File: src/rtl/snake_body_tracker.sv
// rtl/snake_body_tracker.sv - snake segment list with wrap-around moves, grow, steering and self-collision
module snake_body_tracker #(
  parameter int COORD_W   = 5,
  parameter int MAX_LEN   = 16,
  parameter int START_LEN = 3,
  parameter int START_X   = 16,
  parameter int START_Y   = 16
) (
  input  logic                       clock,
  input  logic                       reset_n,
  input  logic                       step,
  input  logic                       dir_valid,
  input  logic [1:0]                 dir_in,
  input  logic                       grow,
  input  logic                       restart,
  input  logic [$clog2(MAX_LEN)-1:0] rd_idx,
  output logic [COORD_W-1:0]         rd_x,
  output logic [COORD_W-1:0]         rd_y,
  output logic                       rd_valid,
  output logic [COORD_W-1:0]         head_x,
  output logic [COORD_W-1:0]         head_y,
  output logic [$clog2(MAX_LEN):0]   length,
  output logic [1:0]                 heading,
  output logic                       alive,
  output logic                       collision
);

  localparam int IDX_W = $clog2(MAX_LEN);
  localparam int LEN_W = IDX_W + 1;

  typedef enum logic {RUN, DEAD} state_t;

  state_t               state;
  logic [COORD_W-1:0]   seg_x  [MAX_LEN];
  logic [COORD_W-1:0]   seg_y  [MAX_LEN];
  logic [COORD_W-1:0]   init_x [MAX_LEN];
  logic [COORD_W-1:0]   init_y [MAX_LEN];
  logic [1:0]           pending_dir;
  logic                 grow_pend;
  logic [COORD_W-1:0]   nh_x;
  logic [COORD_W-1:0]   nh_y;
  logic                 grow_ok;
  logic [LEN_W-1:0]     limit;
  logic                 hit;

  // Start body: head at START_X, trailing cells to the left (wrapping).
  generate
    for (genvar gi = 0; gi < MAX_LEN; gi++) begin : g_init
      if (gi < START_LEN) begin : g_on
        assign init_x[gi] = COORD_W'(START_X - gi);
        assign init_y[gi] = COORD_W'(START_Y);
      end else begin : g_off
        assign init_x[gi] = '0;
        assign init_y[gi] = '0;
      end
    end
  endgenerate

  always_comb begin
    nh_x = seg_x[0];
    nh_y = seg_y[0];
    case (pending_dir)
      2'd0:    nh_x = seg_x[0] + COORD_W'(1);
      2'd1:    nh_y = seg_y[0] + COORD_W'(1);
      2'd2:    nh_x = seg_x[0] - COORD_W'(1);
      default: nh_y = seg_y[0] - COORD_W'(1);
    endcase
  end

  // Without growth the tail cell vacates this step, so it is excluded from the check.
  always_comb begin
    grow_ok = (grow_pend | grow) && (length < LEN_W'(MAX_LEN));
    limit   = grow_ok ? length : length - LEN_W'(1);
    hit     = 1'b0;
    for (int i = 0; i < MAX_LEN; i++) begin
      if ((LEN_W'(i) < limit) && (seg_x[i] == nh_x) && (seg_y[i] == nh_y))
        hit = 1'b1;
    end
  end

  always_ff @(posedge clock or negedge reset_n) begin
    if (!reset_n) begin
      state       <= RUN;
      alive       <= 1'b1;
      collision   <= 1'b0;
      heading     <= 2'd0;
      pending_dir <= 2'd0;
      grow_pend   <= 1'b0;
      length      <= LEN_W'(START_LEN);
      for (int i = 0; i < MAX_LEN; i++) begin
        seg_x[i] <= init_x[i];
        seg_y[i] <= init_y[i];
      end
    end else if (restart) begin
      state       <= RUN;
      alive       <= 1'b1;
      collision   <= 1'b0;
      heading     <= 2'd0;
      pending_dir <= 2'd0;
      grow_pend   <= 1'b0;
      length      <= LEN_W'(START_LEN);
      for (int i = 0; i < MAX_LEN; i++) begin
        seg_x[i] <= init_x[i];
        seg_y[i] <= init_y[i];
      end
    end else if (state == RUN) begin
      if (dir_valid && (dir_in != (heading ^ 2'd2)))
        pending_dir <= dir_in;
      if (step) begin
        grow_pend <= 1'b0;
        if (hit) begin
          state     <= DEAD;
          alive     <= 1'b0;
          collision <= 1'b1;
        end else begin
          for (int i = MAX_LEN - 1; i > 0; i--) begin
            seg_x[i] <= seg_x[i-1];
            seg_y[i] <= seg_y[i-1];
          end
          seg_x[0] <= nh_x;
          seg_y[0] <= nh_y;
          heading  <= pending_dir;
          length   <= length + {{(LEN_W-1){1'b0}}, grow_ok};
        end
      end else if (grow) begin
        grow_pend <= 1'b1;
      end
    end
  end

  assign head_x   = seg_x[0];
  assign head_y   = seg_y[0];
  assign rd_valid = ({1'b0, rd_idx} < length);
  assign rd_x     = rd_valid ? seg_x[rd_idx] : '0;
  assign rd_y     = rd_valid ? seg_y[rd_idx] : '0;

endmodule

File: config.mk
export PLATFORM = asap7
export DESIGN_NAME = snake_body_tracker
export DESIGN_NICKNAME = d
export VERILOG_FILES = /design/src/rtl/snake_body_tracker.sv
export SDC_FILE = /design/constraint.sdc
export NUM_CORES = 1
export LEC_CHECK = 0
export CORE_MARGIN = 1
export CORE_UTILIZATION = 30
export CORNER = TC
export CTS_CLUSTER_DIAMETER = 5
export DETAILED_ROUTE_END_ITERATION = 8
export DONT_BUFFER_PORTS = 1
export SYNTH_ARGS = -nofsm -noshare
export SYNTH_HDL_FRONTEND = slang
export SYNTH_SLANG_ARGS = --single-unit
File: constraint.sdc
# times in ps, capacitances in fF
create_clock -name clock -period 865 [get_ports clock]
set_input_delay 43.25 -clock clock [delete_from_list [all_inputs] [get_ports clock]]
set_output_delay 43.25 -clock clock [all_outputs]
set_load 1 [all_outputs]
==> impl_metrics.ini, run 1 <==
[clock_tree]
h-tree-depth = 4
clkLatencyLatePin_ps = 87
cts_buffers = 17
cts_setup_buffers = 0
cts_root_buffer = BUFx8
cts.sinks = 173
ctsHoldBuffers = 13
clk_pin_slew_ps = 14
cts_tree = built
clock_path_buffers = 2

[critical_path]
crit_chain = INVx1, AND2x2, FAx1, NAND2x1, AND2x2, XNOR2x2, OR5x1, OA33x2, AND5x2, AND4x1, BUFx10, NAND2x1, OA211x2
crit_arrival_ps = 922
rr_worst_depth = 13
cp.depth = 13
r2r-end = seg_x[1]
cpPeakStageDelay_ps = 187
worstPathRequired_ps = 926
path_class = flip-flop to flip-flop
r2r_start = pending_dir[0]
cp.buffers_inverters = 2
critPathTopFamily = simple AND/OR/NAND/NOR gates
r2r_slack_ps = 5
cp-end-kind = flip-flop
start_kind = flip-flop
cp_slowest_cell = FAx1
critPathMaxFanout = 103

[outcome]
failed_checks = max-slew violations
outcome = finished with violations

[route]
postRouteAntennaNets = 0
drcViolationCount = 0
wl_per_cell_um = 2.840
vias = 14735
first_pass_iters = 4
drtIter0Drc = 441
vias_per_cell = 7.792
wl_mm = 5.370

[die]
die_w_um = 28.03
start_util_pct = 30.19
io_pins = 42
core_um2 = 673.2
die-height_um = 28.03
core.rowCount = 96
die-area_um2 = 785.6

[sta]
hold_viol = 0
worstMarginPinSlew_ps = 320.2
slew_headroom_pct = -0.05458
fin_crit_sh_pct = 99.47
skew_ps = 11.50
slew_viol_final = 2
rsz0062_at_grt = no
setup_viol = 0
setup_tns_ps = 0
period_minus_slack_ps = 860.4
fmax_mhz = 1162

[global_route]
grt_usage_pct = 8.107
grt_max_degree = 174
grt_pass1_vias = 12155
grt-ovfl-total = 0
grt_pass1_wl_mm = 7.759

[synth]
synth.distinct_cells = 51
synth_cells = 1541
synthXorXnorAreaFrac_pct = 13.54
synth-simple-area-share_pct = 23.89
yosys_warnings = 1
yosys_register_bits = 173
synthAdderAreaFrac_pct = 0.5954
synth-compound-area-share_pct = 18.94
synth_comb_area_leader = simple AND/OR/NAND/NOR gates
seq_area_frac_synth_pct = 32.26
yosys_most_used_dff = DFFASRHQNx1
synthArstFlopShare_pct = 100.0
netlist_area_um2 = 203.3
syn_avg_cell_area_um2 = 0.1319

[place]
portBuffers = 0
gp_congestion = 0.5911
placed_cell_area_um2 = 206.6
dp_hpwl_mm = 3.662

[hold_path]
hold_path_class = input port to flip-flop
hold_end = grow_pend
hold_depth = 4
hold_path.startpoint = step

[power]
power.density_nw_per_um2 = 3607
cellLeakagePower_nw = 150.4
ir_drop_mv = 1.554

[cells_and_area]
seqCellArea_um2 = 65.58
final_area_um2 = 216.3
syn_to_final_growth_pct = 6.434
multiInputGateArea_um2 = 115.8
diodes = 0
final_common_cell = NAND2x1
drive_gt1_share_pct = 35.21
fillCellCount = 3116
final_cell_mix = 281 x NAND2x1, 229 x OA211x2, 180 x INVx1
layout.nets = 1653
fin_util_pct = 32.13

[run]
maxCapViolCount = 0
-- routing by layer --
layer	GRT usage [%]	vias up	routed length (µm)
M3	15.91	914	2634
M5	1.438	0	85
M6	0	0	0
M4	2.577	67	536
M7	0	-	0
M2	19.67	8576	2113
M1	-	5178	-
-- layout make-up --
| class | count | area share, % |
|---|---|---|
| clock buffer | 25 | 3.080 |
| clock inverter | 7 | 0.2763 |
| inverter | 188 | 3.916 |
| multi-input combinational | 1044 | 53.51 |
| sequential | 173 | 30.31 |
| tap | 241 | 3.248 |
| tie | 173 | 3.498 |
| timing repair buffer | 40 | 2.157 |
-- where the power goes --
group	total (W)	switching [W]	internal [W]	leakage [nW]
clock network	0.000270	0.000105	0.000164	11.0
registers	0.000211	0.0000266	0.000185	27.5
logic	0.000299	0.000144	0.000155	112
total	0.000780	0.000276	0.000504	150
-- through the flow --
step / instances / setup WS [ps] / total power [W] / hold slack, ps
after floorplan: 1713 / 87.14 / 0.0004795 / 16.58
after global placement: 1841 / 90.27 / 0.0004971 / 42.90
after detailed placement: 1841 / 76.63 / 0.0004981 / 42.58
after CTS: 1886 / 79.01 / 0.0007752 / 1.317
after global routing: 1891 / 0.1552 / 0.0008031 / 4.270
final: 1891 / 4.619 / 0.0007803 / 10.59
-- state kept, by name, indices dropped and copies added (netlist names), 2 cells and up --
name,flops
seg_x,75
head_y,5
seg_y,75
heading,2
pending_dir,2
head_x,5
length,5
-- Yosys cell counts, types with 8 or more instances --
cell | number | area share, %
AND2x2 | 32 | 1.4
AND3x1 | 51 | 2.2
AND4x1 | 10 | 0.50
AO21x1 | 30 | 1.3
AO221x1 | 8 | 0.57
BUFx12f | 14 | 1.8
BUFx2 | 99 | 3.6
BUFx3 | 11 | 0.47
BUFx6f | 10 | 0.72
DFFASRHQNx1 | 173 | 32
INVx1 | 181 | 3.9
NAND2x1 | 281 | 12
NAND3x1 | 9 | 0.71
NOR2x1 | 14 | 0.60
OA211x2 | 229 | 13
OA21x2 | 47 | 2.4
OR2x2 | 13 | 0.56
OR3x1 | 75 | 3.2
OR4x1 | 15 | 0.75
OR5x1 | 19 | 1.1
XNOR2x2 | 132 | 10
XOR2x2 | 33 | 2.6
-- logic make-up (layout without fill, tap and decap cells) --
kind of cell	after synthesis	after routing
xor gates and xnor gates	171	171
other	1	173
buffers and inverters	323	260
adders and majority gates	7	7
DFF	173	173
and+or+nand+nor	529	529
AOI/OAI and AO/OA	337	337
-- tightest hold or removal path: cells and delay by family --
kind	cells	cell delay, ps
buf+inv	2	22
simple gates	2	39
-- worst max path at each step --
| stage | end | startpoint |
|---|---|---|
| 2_1_floorplan | seg_y[38] | pending_dir[0] |
| 3_3_place_gp | seg_y[5] | pending_dir[1] |
| 3_5_place_dp | seg_y[10] | pending_dir[0] |
| 4_1_cts | seg_y[5] | pending_dir[1] |
| 5_1_grt | seg_x[16] | pending_dir[0] |
| 6_report | seg_x[1] | pending_dir[0] |
No activity file was read; power rests on OpenSTA's default activity.
==> inputs of run 2 (changes only) <==
Settings changed: CORE_UTILIZATION 30 to 47, CTS_CLUSTER_DIAMETER 5 to 8.
==> impl_metrics.ini, run 2 (same netlist as run 1, synthesis figures left out) <==
[outcome]
outcome = finished clean

[clock_tree]
clk_pin_slew_ps = 17
cts_root_buffer = BUFx4
clkLatencyLatePin_ps = 93
cts.sinks = 173
h-tree-depth = 4
cts_tree = built
cts_setup_buffers = 0
clock_path_buffers = 2
cts_buffers = 17

[sta]
period_minus_slack_ps = 848.9
fin_crit_sh_pct = 98.14
fin_ws_ps = 16.13
setup_tns_ps = 0
hold_viol = 0
worstMarginPinSlew_ps = 242.5
slew_headroom_pct = 24.23
fmax_mhz = 1178
skew_ps = 6.879
slew_viol_final = 0
rsz0062_at_grt = no
setup_viol = 0

[cells_and_area]
final_cell_mix = 281 x NAND2x1, 229 x OA211x2, 180 x INVx1
final_common_cell = NAND2x1
top_regs = seg_x (75), seg_y (75)
drive_gt1_share_pct = 35.41
syn_to_final_growth_pct = 4.153
diodes = 0
layout.nets = 1658
final_area_um2 = 211.7

[die]
core_um2 = 425.5
die-height_um = 22.80
io_pins = 42
die_w_um = 22.80
start_util_pct = 47.77
core.rowCount = 76
die-area_um2 = 519.6

[place]
dp_hpwl_mm = 3.598
placed_cell_area_um2 = 204.2
portBuffers = 0
gp_congestion = 0.6120
post-place-ws_ps = 85.67

[hold_path]
hold_path_class = input port to flip-flop
hold_path.startpoint = step
hold_depth = 5

[route]
m2_length_mm = 1.929
wl_mm = 5.280
first_pass_iters = 4
drtIter0Drc = 544
vias_per_cell = 8.163
wl_m3_mm = 2.683
vias = 14750
drcViolationCount = 0
wl_per_cell_um = 2.922
postRouteAntennaNets = 0
dr_wl_m4_um = 558

[power]
total_power_w = 0.0007042
ir_drop_mv = 1.330
cellLeakagePower_nw = 146.5
power.density_nw_per_um2 = 3326

[critical_path]
rr_worst_depth = 17
critPathLaunch = pending_dir[1]
crit_arrival_ps = 920
worstPathRequired_ps = 936
r2r_start = pending_dir[1]
path_class = flip-flop to flip-flop
start_kind = flip-flop
critPathMaxFanout = 101
cp-end-kind = flip-flop

[global_route]
grt_usage_pct = 12.39
grt_pass1_vias = 12331
grt-ovfl-total = 0
grt_pass1_wl_mm = 7.665
grt_max_degree = 165

[run]
maxCapViolCount = 0
## run 2: cell count changes in the layout (fill, tap and decap cells not counted), sizes merged
cell  change
BUF       +3
INV       +2
## run 2: metal layers
| layer | global-route usage, % | share of wire [%] |
|---|---|---|
| M5 | 2.641 | 2.1 |
| M7 | 0 | 0 |
| M3 | 25.26 | 51 |
| M2 | 28.49 | 37 |
| M6 | 0 | 0 |
| M4 | 4.175 | 11 |
## run 2: stage by stage
stage	hold slack [ps]	util, %	std cells
floorplan	16.58	-	1713
detailed placement	28.22	48.00	1751
CTS	0.8362	49.50	1802
finish	9.131	49.75	1807
global route	2.694	49.75	1807
global placement	30.88	48.00	1751
## run 2: area by class of cell
type | count | area [µm²]
fill | 2289 | 213.8
multi-input combinational | 1044 | 115.8
sequential | 173 | 65.58
inverter | 188 | 8.471
tie | 173 | 7.567
timing repair buffer | 45 | 5.001
tap | 152 | 4.432
clock buffer | 23 | 4.170
clock inverter | 9 | 0.7144
## run 2: final timing paths
check                            endpoint  slack, ps
worst max-delay path            seg_y[31]         16
max in group asynchronous       head_x[4]        676
worst min register to register  seg_x[68]         76
worst min-delay path                state          9
worst max register to register  seg_y[31]         16
min in group asynchronous       seg_y[55]         18
## run 2: critical path, stage by stage (launching register included)
cell	delay, ps
DFFASRHQNx1	69
BUFx3	38
INVx2	18
AND2x2	33
FAx1	34
INVx1	27
FAx1	30
XOR2x1	38
AND2x4	33
XNOR2x1	67
XNOR2x2	53
OR5x1	55
OA33x2	45
AND5x2	35
AND4x1	56
BUFx24	55
NAND2x1	34
OA211x2	32
## run 2: timing repair
action                                  4_1_cts  5_1_grt
hold endpoints to repair                    194       52
hold buffers                                 19        3
endpoints found under the setup margin        0        0
## run 2: power breakdown
| part | internal, W | leakage [nW] | switching (W) |
|---|---|---|---|
| Sequential | 0.000184 | 27.5 | 0.0000282 |
| Clock | 0.000102 | 6.88 | 0.0000948 |
| Combinational | 0.000155 | 112 | 0.000140 |
